### src/rtl/pipe_pkg.sv
// Shared types and constants for the elastic pipeline stage: state encoding,
// default payload geometry and the channel index map of the MIPS stage payload.
package pipe_pkg;

  typedef enum logic [1:0] {
    EMPTY = 2'd0,
    FULL  = 2'd1,
    SKID  = 2'd2
  } stage_state_t;

  localparam int DEF_WIDTH = 32;
  localparam int DEF_NCH   = 5;

  // Channel k lives at payload bits [k*WIDTH +: WIDTH].
  localparam int CH_ALU   = 0;
  localparam int CH_DATA2 = 1;
  localparam int CH_IR    = 2;
  localparam int CH_PC    = 3;
  localparam int CH_PC4   = 4;

endpackage

### src/rtl/pipe_sat_counter.sv
// Saturating up-counter used for the stage's stall/bubble statistics.
// Cleared only by reset; holds at all-ones once reached.
module pipe_sat_counter #(
  parameter int CNT_W = 32
) (
  input  logic             clk,
  input  logic             reset,
  input  logic             inc,
  output logic [CNT_W-1:0] cnt
);

  always_ff @(posedge clk) begin
    if (reset) begin
      cnt <= '0;
    end else if (inc && (cnt != {CNT_W{1'b1}})) begin
      cnt <= cnt + CNT_W'(1);
    end
  end

endmodule

### src/rtl/pipe_stage_elastic.sv
// Elastic pipeline stage: main register plus one-entry skid buffer, valid/ready
// handshake with registered in_ready, synchronous flush. Macro PIPE_STAGE_PERF_EN adds stall/bubble counters.
//
// state | meaning
// EMPTY | no live beat; main holds zero
// FULL  | main holds the live output beat
// SKID  | main holds the output beat, skid holds the next one; upstream stalled
module pipe_stage_elastic
  import pipe_pkg::*;
#(
  parameter int WIDTH = DEF_WIDTH,
  parameter int NCH   = DEF_NCH
`ifdef PIPE_STAGE_PERF_EN
  , parameter int CNT_W = 32
`endif
) (
  input  logic                 clk,
  input  logic                 reset,
  input  logic                 flush,
  input  logic                 in_valid,
  output logic                 in_ready,
  input  logic [NCH*WIDTH-1:0] in_data,
  output logic                 out_valid,
  input  logic                 out_ready,
  output logic [NCH*WIDTH-1:0] out_data
`ifdef PIPE_STAGE_PERF_EN
  ,
  output logic [CNT_W-1:0]     stall_cnt,
  output logic [CNT_W-1:0]     bubble_cnt
`endif
);

  localparam int PW = NCH * WIDTH;

  stage_state_t state, state_nxt;
  logic [PW-1:0] main_q, skid_q;
  logic accept, drain;
  logic load_in, load_skid, promote, clear_main;

  // in_ready is decoded from state only, so out_ready never reaches it combinationally.
  assign out_valid = (state != EMPTY);
  assign in_ready  = (state != SKID);
  assign out_data  = main_q;
  assign accept    = in_valid & in_ready;
  assign drain     = out_valid & out_ready;

  always_comb begin
    state_nxt  = state;
    load_in    = 1'b0;
    load_skid  = 1'b0;
    promote    = 1'b0;
    clear_main = 1'b0;
    case (state)
      EMPTY: begin
        if (accept) begin
          load_in   = 1'b1;
          state_nxt = FULL;
        end
      end
      FULL: begin
        if (accept && drain) begin
          load_in = 1'b1;
        end else if (accept) begin
          load_skid = 1'b1;
          state_nxt = SKID;
        end else if (drain) begin
          clear_main = 1'b1;
          state_nxt  = EMPTY;
        end
      end
      SKID: begin
        if (drain) begin
          promote   = 1'b1;
          state_nxt = FULL;
        end
      end
      default: state_nxt = EMPTY;
    endcase
  end

  // Emptied slots are zeroed so a drained or flushed stage presents IR = 0 (nop).
  always_ff @(posedge clk) begin
    if (reset || flush) begin
      state  <= EMPTY;
      main_q <= '0;
      skid_q <= '0;
    end else begin
      state <= state_nxt;
      if (load_in) begin
        main_q <= in_data;
      end else if (promote) begin
        main_q <= skid_q;
      end else if (clear_main) begin
        main_q <= '0;
      end
      if (load_skid) begin
        skid_q <= in_data;
      end
    end
  end

`ifdef PIPE_STAGE_PERF_EN
  pipe_sat_counter #(.CNT_W(CNT_W)) u_stall_cnt (
    .clk   (clk),
    .reset (reset),
    .inc   (out_valid & ~out_ready),
    .cnt   (stall_cnt)
  );

  pipe_sat_counter #(.CNT_W(CNT_W)) u_bubble_cnt (
    .clk   (clk),
    .reset (reset),
    .inc   (~out_valid),
    .cnt   (bubble_cnt)
  );
`endif

endmodule

### config.mk
export PLATFORM = ihp-sg13g2
export DESIGN_NAME = pipe_stage_elastic
export DESIGN_NICKNAME = d
export VERILOG_FILES = /design/src/rtl/pipe_pkg.sv /design/src/rtl/pipe_sat_counter.sv /design/src/rtl/pipe_stage_elastic.sv
export SDC_FILE = /design/constraint.sdc
export NUM_CORES = 1
export LEC_CHECK = 0
export BUFFER_PORTS_ARGS = -buffer_cell sg13g2_buf_2
export CAP_MARGIN = 5
export CORE_MARGIN = 24
export CORE_UTILIZATION = 30
export DETAILED_ROUTE_END_ITERATION = 6
export SYNTH_ARGS = -nofsm -noshare
export SYNTH_HDL_FRONTEND = slang
export SYNTH_SLANG_ARGS = --single-unit
### constraint.sdc
create_clock -name clk -period 2.8 [get_ports clk]
set_input_delay 0.42 -clock clk [delete_from_list [all_inputs] [get_ports clk]]
set_output_delay 0.42 -clock clk [all_outputs]
set_load 0.005 [all_outputs]
==> results of run 1 <==
[logic make-up (layout without fill, tap and decap cells)]
| kind of cell | Yosys count | after routing | synth area share, % |
|---|---|---|---|
| AND/OR/NAND/NOR | 652 | 652 | 19.8 |
| AO/OA/AOI/OAI | 324 | 324 | 12.4 |
| flip-flops | 322 | 322 | 60.7 |
| buffers and inverters | 114 | 557 | 7.00 |
| other | 1 | 322 | 0.0279 |
| multiplexers | 1 | 1 | 0.0698 |
[cells in the mapped netlist (all sizes together)]
| library cell | instances | area, sq um |
|---|---|---|
| a21oi | 162 | 1470 |
| tiehi | 1 | 7.26 |
| nor2b | 3 | 34.5 |
| mux2 | 1 | 18.1 |
| nor3 | 2 | 25.4 |
| dfrbpq | 322 | 15800 |
| buf | 110 | 1790 |
| inv | 4 | 23.6 |
| nand2b | 1 | 9.07 |
| a22oi | 161 | 1750 |
| nand2 | 641 | 5020 |
| nor2 | 1 | 7.26 |
| and2 | 1 | 9.07 |
| a221oi | 1 | 14.5 |
| nor4 | 1 | 21.8 |
| or2 | 2 | 18.1 |
[registers in the layout, summed over array words and instances, names as in the netlist]
register and count:
out_data 160, skid_q 160, state 2
[worst min-delay path: stages (launching register included)]
cell and delay (ns):
dfrbpq_1 0.17, nand2_1 0.03, nand2_1 0.04
[cell type report]
cell class	count	area, sq um
fillers	5398	52200
flip-flops and latches	322	15800
multi-input cells	977	8400
repair buffers	495	4250
clock buffers	58	2630
tie cells	322	2340
inverters	4	23.6
[through the flow]
stage | hold WS (ns) | std cells | utilization, % | total power, mW | worst slack (ns)
floorplan | 0.268 | 1735 | - | 6.62 | 1.51
global placement | 0.269 | 2120 | 35.9 | 6.81 | 0.862
detailed placement | 0.271 | 2120 | 35.9 | 6.82 | 0.840
CTS | 0.265 | 2178 | 39.0 | 11.3 | 1.11
global route | 0.259 | 2178 | 39.0 | 11.5 | 0.962
finish | 0.276 | 2178 | 39.0 | 11.2 | 1.15
[power by group]
part | switching, mW | internal (mW)
Combinational | 0.245 | 0.148
Clock | 1.46 | 3.01
Sequential | 0.0333 | 6.34
Total | 1.74 | 9.50
[path summary, 6_finish.rpt]
kind                                endpoint  depth (start not counted)
setup reg to reg     skid_q[18]$_SDFFE_PP0P_                          7
hold reg to reg   out_data[158]$_SDFFE_PP0P_                          2
setup / recovery     skid_q[18]$_SDFFE_PP0P_                          7
hold / removal    out_data[158]$_SDFFE_PP0P_                          2
[layer usage]
| metal | track usage, % | routed length [um] |
|---|---|---|
| Metal5 | 0 | 0 |
| Metal4 | 0.141 | 1310 |
| Metal2 | 17.1 | 34300 |
| Metal3 | 10.3 | 25600 |
==> impl_results.md, run 1 <==
- Status: finished clean
- Remaining global-route overflow: 0
- Worst-Margin Slew: 0.389 ns
- Maxcap violations: 0
- Arr. time, crit path: 1.79 ns
- Clock skew: 0.00766 ns
- Placement Cell Area: 30,800 sq um
- CTS Buf Count: 50
- DR iter-0 viols: 503
- Wire per inst: between 20 and 30 um
- Mapped Area: 26,000 sq um
- Crit path top cell by count: buf_1
- Worst Setup Start Kind: flop
- DP HPWL: approximately 50,000 um
- CP Buf/Inv Count: 3
- Synth cell types: 24
- Clk pin slew, worst setup/hold paths: 0.02 ns
- DRT Wirelength: 61,200 um
- Crit-path cells: nor2b_2 > and2_1 > buf_1 > buf_1 > buf_1 > nand2_1 > a21oi_1
- Antenna-violating nets left: 0
- Hold buffers post-CTS: 0
- Total number of vias: ~12,000
- Post-CTS setup buffers: 0
- HP Start: out_data[158]$_SDFFE_PP0P_
- CP startpoint: state[0]$_SDFFE_PP0P_
- Fmax: a little over 600 MHz
- Setup crit end kind: flop
- Post-route cell area: 33,400 sq um
- Hold WC Path Type: reg2reg
- Fin crit period: around 1.7 ns
- Largest net degree at the start of global routing: 9
- Bufs on Longest Clock Path: 3
- Chip height: 342 um
- Post-route DRC: 0
- Fin. max-slew vios: 0
- Drt pass-1 iters: 4
- Final #Nets: 2,337
- R2R Setup Slk: 1.15 ns
- Final hold vios: 0
- Chip Width: 342 um
- # diodes: 0
- Synthesized netlist cell count: 1,414
- Die ar.: ~120,000 sq um
- Leak pwr: approximately 3400 nW
- Setup TNS: 0 ns
- Crit Path Max Fanout: 8
- Max-slew headroom: a little over four fifths
- Initial antenna violation count: 0
- Crit path largest cell delay: approximately 0.33 ns
- RSZ-0062 raised after global routing: no
- Final Setup Violations: 0
- CTS tree: built
- Core area: 85,600 sq um
- Synth Register Bits: 322
- Tot GR Track Use: under 10%
- GPL Wtd Cong: between 0.5 and 0.6
- CP required: about 2.9 ns
- Peak VDD IR: 20.4 mV
- Root buffer cell: buf_16
- Commonest non-fill, non-tap cell in the layout: nand2_1
- Vias in the first global route: ~12,000
- Max-fanout violation count: 0
- Critical setup path kind: reg2reg
- Pwr Density: 336 nW/um^2
- Port Buffers: 326
- Starting density of the core: between 30 and 40%
- Ports: 327
- Later-pin clock latency in the skew report: roughly 0.28 ns
- Reg-to-Reg Start: state[0]$_SDFFE_PP0P_
- Well Taps: 0
- Seq/Total Area, Yosys: 60.7%
- Fin crit share: 58.9%
- FP Rows: a little under 80
- Syn Area/Cell: 18.4 sq um
- DR vias/cell: 5.30
- # resized after CTS: 0
- Share of cells above drive strength 1: 23.1%
- Global-route wire length before repair: 90,700 um
- Number of clock sinks: 322
- Warnings from Yosys: 1
- Commonest non-fill, non-tap cells in the layout: 541 x nand2_1, 338 x buf_2, 322 x dfrbpq_1, 322 x tiehi, 162 x a21oi_1
- Layout area overhead: 28.5%
- Top cell family by delay on the critical path: buffers and inverters
- H-tree levels: 3
- Slowest-stage cell, CP: and2_1
Power figures use the tool's default switching activity.
==> run 2: changes to the inputs <==
==> constraint.sdc (replaced) <==
create_clock -name clk -period 1.53 [get_ports clk]
set_input_delay 0.2295 -clock clk [delete_from_list [all_inputs] [get_ports clk]]
set_output_delay 0.2295 -clock clk [all_outputs]
set_load 0.005 [all_outputs]
==> run 2 against run 1 <==
Compared with the run above: sequential power grew 84%; critical path depth fell by 1; final cell count rose by 0.55%; worst hold slack got worse by 0.15 ns; first-iteration DRC count is 1.6% lower; largest power group unchanged; design area grew 1.5%; die area is the same; core utilization up 0.59 points; global-route usage hardly changed; non-clock buffer count rose by 12; clock skew about the same.
==> impl_results.md, run 2 (same netlist as run 1, synthesis figures left out) <==
- Status: finished clean
- Clk pin slew, worst setup/hold paths: 0.03 ns (about the same)
- Pwr Density: 607 nW/um^2 (+80%)
- Dpl cells: 2,132 (+0.57%)
- DRT Wirelength: 61,100 um (-0.20%)
- Worst Setup Slack, final: 0.148 ns (-1.00 ns)
- Number of clock sinks: 322 (unchanged)
- Layout area overhead: 30.5%
- CP required: 1.69 ns (-1.25 ns)
- Fin. max-slew vios: 0 (unchanged)
- GPL Wtd Cong: 0.548 (+0.66%)
- Crit Path Max Fanout: 8 (unchanged)
- Fin crit share: 90.3% (+31 points)
- Die ar.: 117,000 sq um (unchanged)
- Slowest-stage cell, CP: a221oi_1
- Non-filler instance count after layout: 2,190 (+0.55%)
- Wire per inst: 27.9 um (-0.75%)
- Critical setup path kind: reg2reg
- # resized after CTS: 0 (unchanged)
- Starting density of the core: 30.4% (unchanged)
- Final hold vios: 0 (unchanged)
- Root buffer cell: buf_16
- Share of cells above drive strength 1: 25.1% (+2.0 points)
- Remaining global-route overflow: 0 (unchanged)
- FP Rows: 77 (unchanged)
- Crit-path cells: mux2_1 > a221oi_1 > buf_8 > buf_1 > nand2_2 > nand2_1
- Initial antenna violation count: 0 (unchanged)
- Fmax: 723 MHz (+19%)
- # diodes: 0 (unchanged)
- Maxcap violations: 0 (unchanged)
- DP HPWL: 50,100 um (-0.40%)
- Core area: 85,600 sq um (unchanged)
- Largest net degree at the start of global routing: 9 (unchanged)
- Worst Setup Start Kind: flop
- Total number of vias: 11,700 (+1.1%)
- Hold WC Path Type: in2reg
- Antenna-violating nets left: 0 (unchanged)
- Max-fanout violation count: 0 (unchanged)
- Area used by multi-input combinational logic: 8400 sq um (unchanged)
- Final #Nets: 2,349 (+0.51%)
- Fillcell total: 5,331 (-1.2%)
- R2R Setup Slk: 0.15 ns (-1.00 ns)
- Fin crit period: 1.38 ns (-0.268 ns)
- Leak pwr: 3420 nW (-0.23%)
- Commonest non-fill, non-tap cell in the layout: nand2_1
- Setup crit end kind: flop
- Chip height: 342 um (unchanged)
- RSZ-0062 raised after global routing: no
- CTS tree: built
- Post-route DRC: 0 (unchanged)
- FF/Latch Area: 15,800 sq um (unchanged)
- Clock skew: 0.00770 ns (+0.0000359 ns)
- Well Taps: 0 (unchanged)
- Drt pass-1 iters: 5 (+1)
- CTS Buf Count: 50 (unchanged)
- Peak VDD IR: 24.2 mV (+18%)
- Ports: 327 (unchanged)
- Setup TNS: 0 ns (unchanged)
- Bufs on Longest Clock Path: 3 (unchanged)
- DR vias/cell: 5.34 (+0.58%)
- Dpl ws: 0.0853 ns (-0.755 ns)
- Crit path largest cell delay: 0.27 ns (-0.06 ns)
- Placement Cell Area: 31,300 sq um (+1.7%)
- Post-CTS setup buffers: 0 (unchanged)
- Port Buffers: 326 (unchanged)
- Post-route cell area: 33,900 sq um (+1.5%)
- Chip Width: 342 um (unchanged)
- Arr. time, crit path: 1.54 ns (-0.25 ns)
- Later-pin clock latency in the skew report: 0.28 ns (about the same)
- DR iter-0 viols: 495 (-1.6%)
- H-tree levels: 3 (unchanged)
- Hold buffers post-CTS: 0 (unchanged)
- Commonest non-fill, non-tap cells in the layout: 541 x nand2_1, 359 x buf_2, 322 x dfrbpq_1, 322 x tiehi, 162 x a21oi_1
- Final Setup Violations: 0 (unchanged)
- Tot GR Track Use: 6.73% (about the same)
- Global-route wire length before repair: 90,600 um (about the same)
- Worst-Margin Slew: 0.305 ns (-0.0843 ns)
- WHS: 0.124 ns (-0.153 ns)
- Max-slew headroom: 87.8% (+3.4 points)
- Vias in the first global route: 12,300 (+1.3%)
-- run 2: worst max-delay path, delay by kind of cell (launching register included) --
family	cells	cell delay, ns
flip-flops	1	0.23
AO/OA/AOI/OAI	1	0.27
buffers and inverters	2	0.41
AND/OR/NAND/NOR	2	0.15
multiplexers	1	0.18
-- run 2: path summary, 6_finish.rpt --
path	start	depth (start not counted)	to
worst max-delay path	state[0]$_SDFFE_PP0P_	6	out_data[60]$_SDFFE_PP0P_
worst min-delay path	in_data[63]	3	skid_q[63]$_SDFFE_PP0P_
worst max register to register	state[0]$_SDFFE_PP0P_	6	out_data[60]$_SDFFE_PP0P_
worst min register to register	out_data[86]$_SDFFE_PP0P_	2	out_data[86]$_SDFFE_PP0P_
-- run 2: per-stage QoR --
step	power, mW	util, %
after global placement	12.5	36.5
final	20.6	39.6
after global routing	21.1	39.6
after detailed placement	12.5	36.5
after CTS	20.7	39.6
after floorplan	12.1	-
-- run 2: cell type report --
| class | instances | area share [%] |
|---|---|---|
| timing repair buffer | 507 | 14.0 |
| sequential | 322 | 46.5 |
| multi-input combinational | 977 | 24.7 |
| clock buffer | 58 | 7.76 |
| tie | 322 | 6.89 |
| inverter | 4 | 0.0695 |
-- run 2: where the power goes --
| part | switching (mW) | total (mW) | internal [mW] |
|---|---|---|---|
| clock | 2.66 | 8.17 | 5.50 |
| combinational | 0.454 | 0.754 | 0.300 |
| sequential | 0.0595 | 11.7 | 11.6 |
| total | 3.18 | 20.6 | 17.4 |
-- run 2: metal layers --
| layer | global-route usage, % | vias to the layer above | wire length [um] |
|---|---|---|---|
| Metal5 | 0 | - | 2 |
| Metal3 | 10.3 | 141 | 25400 |
| Metal4 | 0.0651 | 2 | 1130 |
| Metal2 | 17.3 | 5319 | 34500 |
| Metal1 | - | 6223 | - |
==> run 3: changes to the inputs <==
--- a/config.mk
+++ b/config.mk
@@ -5,11 +5,11 @@
 export SDC_FILE = /design/constraint.sdc
 export NUM_CORES = 1
 export LEC_CHECK = 0
-export BUFFER_PORTS_ARGS = -buffer_cell sg13g2_buf_2
 export CAP_MARGIN = 5
-export CORE_MARGIN = 24
+export CORE_MARGIN = 20
 export CORE_UTILIZATION = 30
 export DETAILED_ROUTE_END_ITERATION = 6
+export DONT_BUFFER_PORTS = 1
 export SYNTH_ARGS = -nofsm -noshare
 export SYNTH_HDL_FRONTEND = slang
 export SYNTH_SLANG_ARGS = --single-unit
==> run 3 against run 2 <==
Compared with the run above: first-iteration DRC count increased by 3.2%; die area decreased by 4.6%; critical path type unchanged; largest cell class unchanged; sequential share of layout area increased by 4.7 points; critical path depth increased by 2; wire length decreased by 4.3%; total power decreased by 1.5%; clock skew decreased by 0.0011 ns; sequential power about the same; maximum frequency decreased by 1.9%; worst setup slack got worse by 0.027 ns; largest power group unchanged; via count decreased by 8.0%.
==> impl_results.md, run 3 (same netlist as run 1, synthesis figures left out) <==
- FP Rows: 77 (unchanged)
- CTS tree: built
- CTS Buf Count: 50 (unchanged)
- Fin crit period: 1.41 ns (+0.0270 ns)
- Well Taps: 0 (unchanged)
- Pwr Density: 658 nW/um^2 (+8.4%)
- Total design power: 20.3 mW (-1.5%)
- Hold WC Path Type: in2reg
- Largest net degree at the start of global routing: 9 (unchanged)
- Fin crit share: 92.1% (+1.8 points)
- Final hold vios: 0 (unchanged)
- Non-filler instance count after layout: 1,867 (-15%)
- Tot GR Track Use: 6.70% (-0.034 points)
- Share of cells above drive strength 1: 11.2% (-14 points)
- DR vias/cell: 5.76 (+7.9%)
- RSZ-0062 raised after global routing: no
- Core area: 85,500 sq um (-0.16%)
- GPL Wtd Cong: 0.537 (-2.0%)
- H-tree levels: 3 (unchanged)
- Setup TNS: 0 ns (unchanged)
- Worst-Margin Slew: 0.241 ns (-0.0634 ns)
- Number of clock sinks: 322 (unchanged)
- Root buffer cell: buf_16
- DR iter-0 viols: 511 (+3.2%)
- Initial antenna violation count: 0 (unchanged)
- Layout area overhead: 18.5%
- Global-route wire length before repair: 84,300 um (-7.0%)
- Ports: 327 (unchanged)
- WHS: 0.0523 ns (-0.0714 ns)
- Wire per inst: 31.3 um (+12%)
- Max-slew headroom: 90.4% (+2.5 points)
- Dpl ws: 0.0808 ns (-0.00455 ns)
- DR WL Metal3: 25,400 um (-0.13%)
- Arr. time, crit path: 1.57 ns (+0.03 ns)
- Remaining global-route overflow: 0 (unchanged)
- Metal2 Wirelength: 31,500 um (-8.8%)
- # diodes: 0 (unchanged)
- Worst Setup Slack, final: 0.121 ns (-0.0270 ns)
- Later-pin clock latency in the skew report: 0.28 ns (about the same)
- Drt pass-1 iters: 5 (unchanged)
- Setup crit end kind: flop
- Fillcell total: 5,394 (+1.2%)
- Status: finished clean
- Chip Width: 334 um (-2.3%)
- Fin. max-slew vios: 0 (unchanged)
- Leak pwr: 3570 nW (+4.3%)
- Placement Cell Area: 28,100 sq um (-10%)
- Clk pin slew, worst setup/hold paths: 0.02 ns (about the same)
- DRT Wirelength: 58,400 um (-4.3%)
- CP required: 1.69 ns (about the same)
- Post-route DRC: 0 (unchanged)
- Peak VDD IR: 12.4 mV (-49%)
- Max-fanout violation count: 0 (unchanged)
- Starting density of the core: 30.4% (+0.050 points)
- Worst Setup Start Kind: flop
- Final Setup Violations: 0 (unchanged)
- Area used by multi-input combinational logic: 8400 sq um (unchanged)
- DP HPWL: 47,700 um (-4.9%)
- Commonest non-fill, non-tap cells in the layout: 541 x nand2_1, 322 x dfrbpq_1, 322 x tiehi
- Antenna-violating nets left: 0 (unchanged)
- Die ar.: 112,000 sq um (-4.6%)
- Metal4 Wirelength: 1550 um (+38%)
- Total number of vias: 10,800 (-8.0%)
- Port Buffers: 0 (-100%)
- Bufs on Longest Clock Path: 3 (unchanged)
- FF/Latch Area: 15,800 sq um (unchanged)
- Chip height: 334 um (-2.3%)
- Vias in the first global route: 10,900 (-12%)
- Fmax: 710 MHz (-1.9%)
- Maxcap violations: 0 (unchanged)
- Final #Nets: 2,026 (-14%)
- Fin util: 36.0% (-3.6 points)
- Clock skew: 0.00656 ns (-0.00114 ns)
- Post-route cell area: 30,800 sq um (-9.2%)
- Critical setup path kind: reg2reg
- Crit Path Max Fanout: 8 (unchanged)
- # resized after CTS: 0 (unchanged)
- Commonest non-fill, non-tap cell in the layout: nand2_1
- Dpl cells: 1,805 (-15%)
## run 3: cell count changes in the layout (fill, tap and decap cells not counted), sizes merged
| cell | before | now |
|---|---|---|
| dlygate4sd3 | 0 | 3 |
| buf | 565 | 239 |
## run 3: layout make-up
cell class	count	share of cell area (%)
Timing Repair Buffer	184	5.34
Inverter	4	0.0766
Multi-Input combinational cell	977	27.3
Sequential cell	322	51.2
Tie cell	322	7.59
Clock buffer	58	8.54
## run 3: where the power goes
part           switching, mW  total [mW]  internal [mW]
combinational          0.314       0.437          0.123
clock                   2.63        8.13           5.50
sequential            0.0963        11.7           11.6
total                   3.04        20.3           17.2
## run 3: worst max-delay path: stages, from the launching register on
cell,delay (ns)
dfrbpq_1,0.23
nor2b_2,0.19
inv_2,0.09
nor3_2,0.14
buf_8,0.12
buf_1,0.15
buf_1,0.20
a22oi_1,0.11
nand2_1,0.06
## run 3: worst paths after layout
check	start	endpoint	slack [ns]	depth (start not counted)
worst max-delay path	state[1]$_SDFFE_PP0P_	out_data[13]$_SDFFE_PP0P_	0.12	8
worst min-delay path	in_data[29]	skid_q[29]$_SDFFE_PP0P_	0.05	2
worst max register to register	state[1]$_SDFFE_PP0P_	out_data[13]$_SDFFE_PP0P_	0.12	8
worst min register to register	out_data[113]$_SDFFE_PP0P_	out_data[113]$_SDFFE_PP0P_	0.29	2
## run 3: per-layer routing
layer	GRT usage (%)	share of wire, %
Metal5	0	0
Metal4	0.193	2.7
Metal3	10.4	43
Metal2	16.9	54
## run 3: timing repair
| item | CTS | global route |
|---|---|---|
| hold buffers | 1 | 2 |
| setup buffers | 0 | 1 |
| endpoints found under the hold margin | 1 | 2 |
| setup endpoints to repair | 0 | 1 |
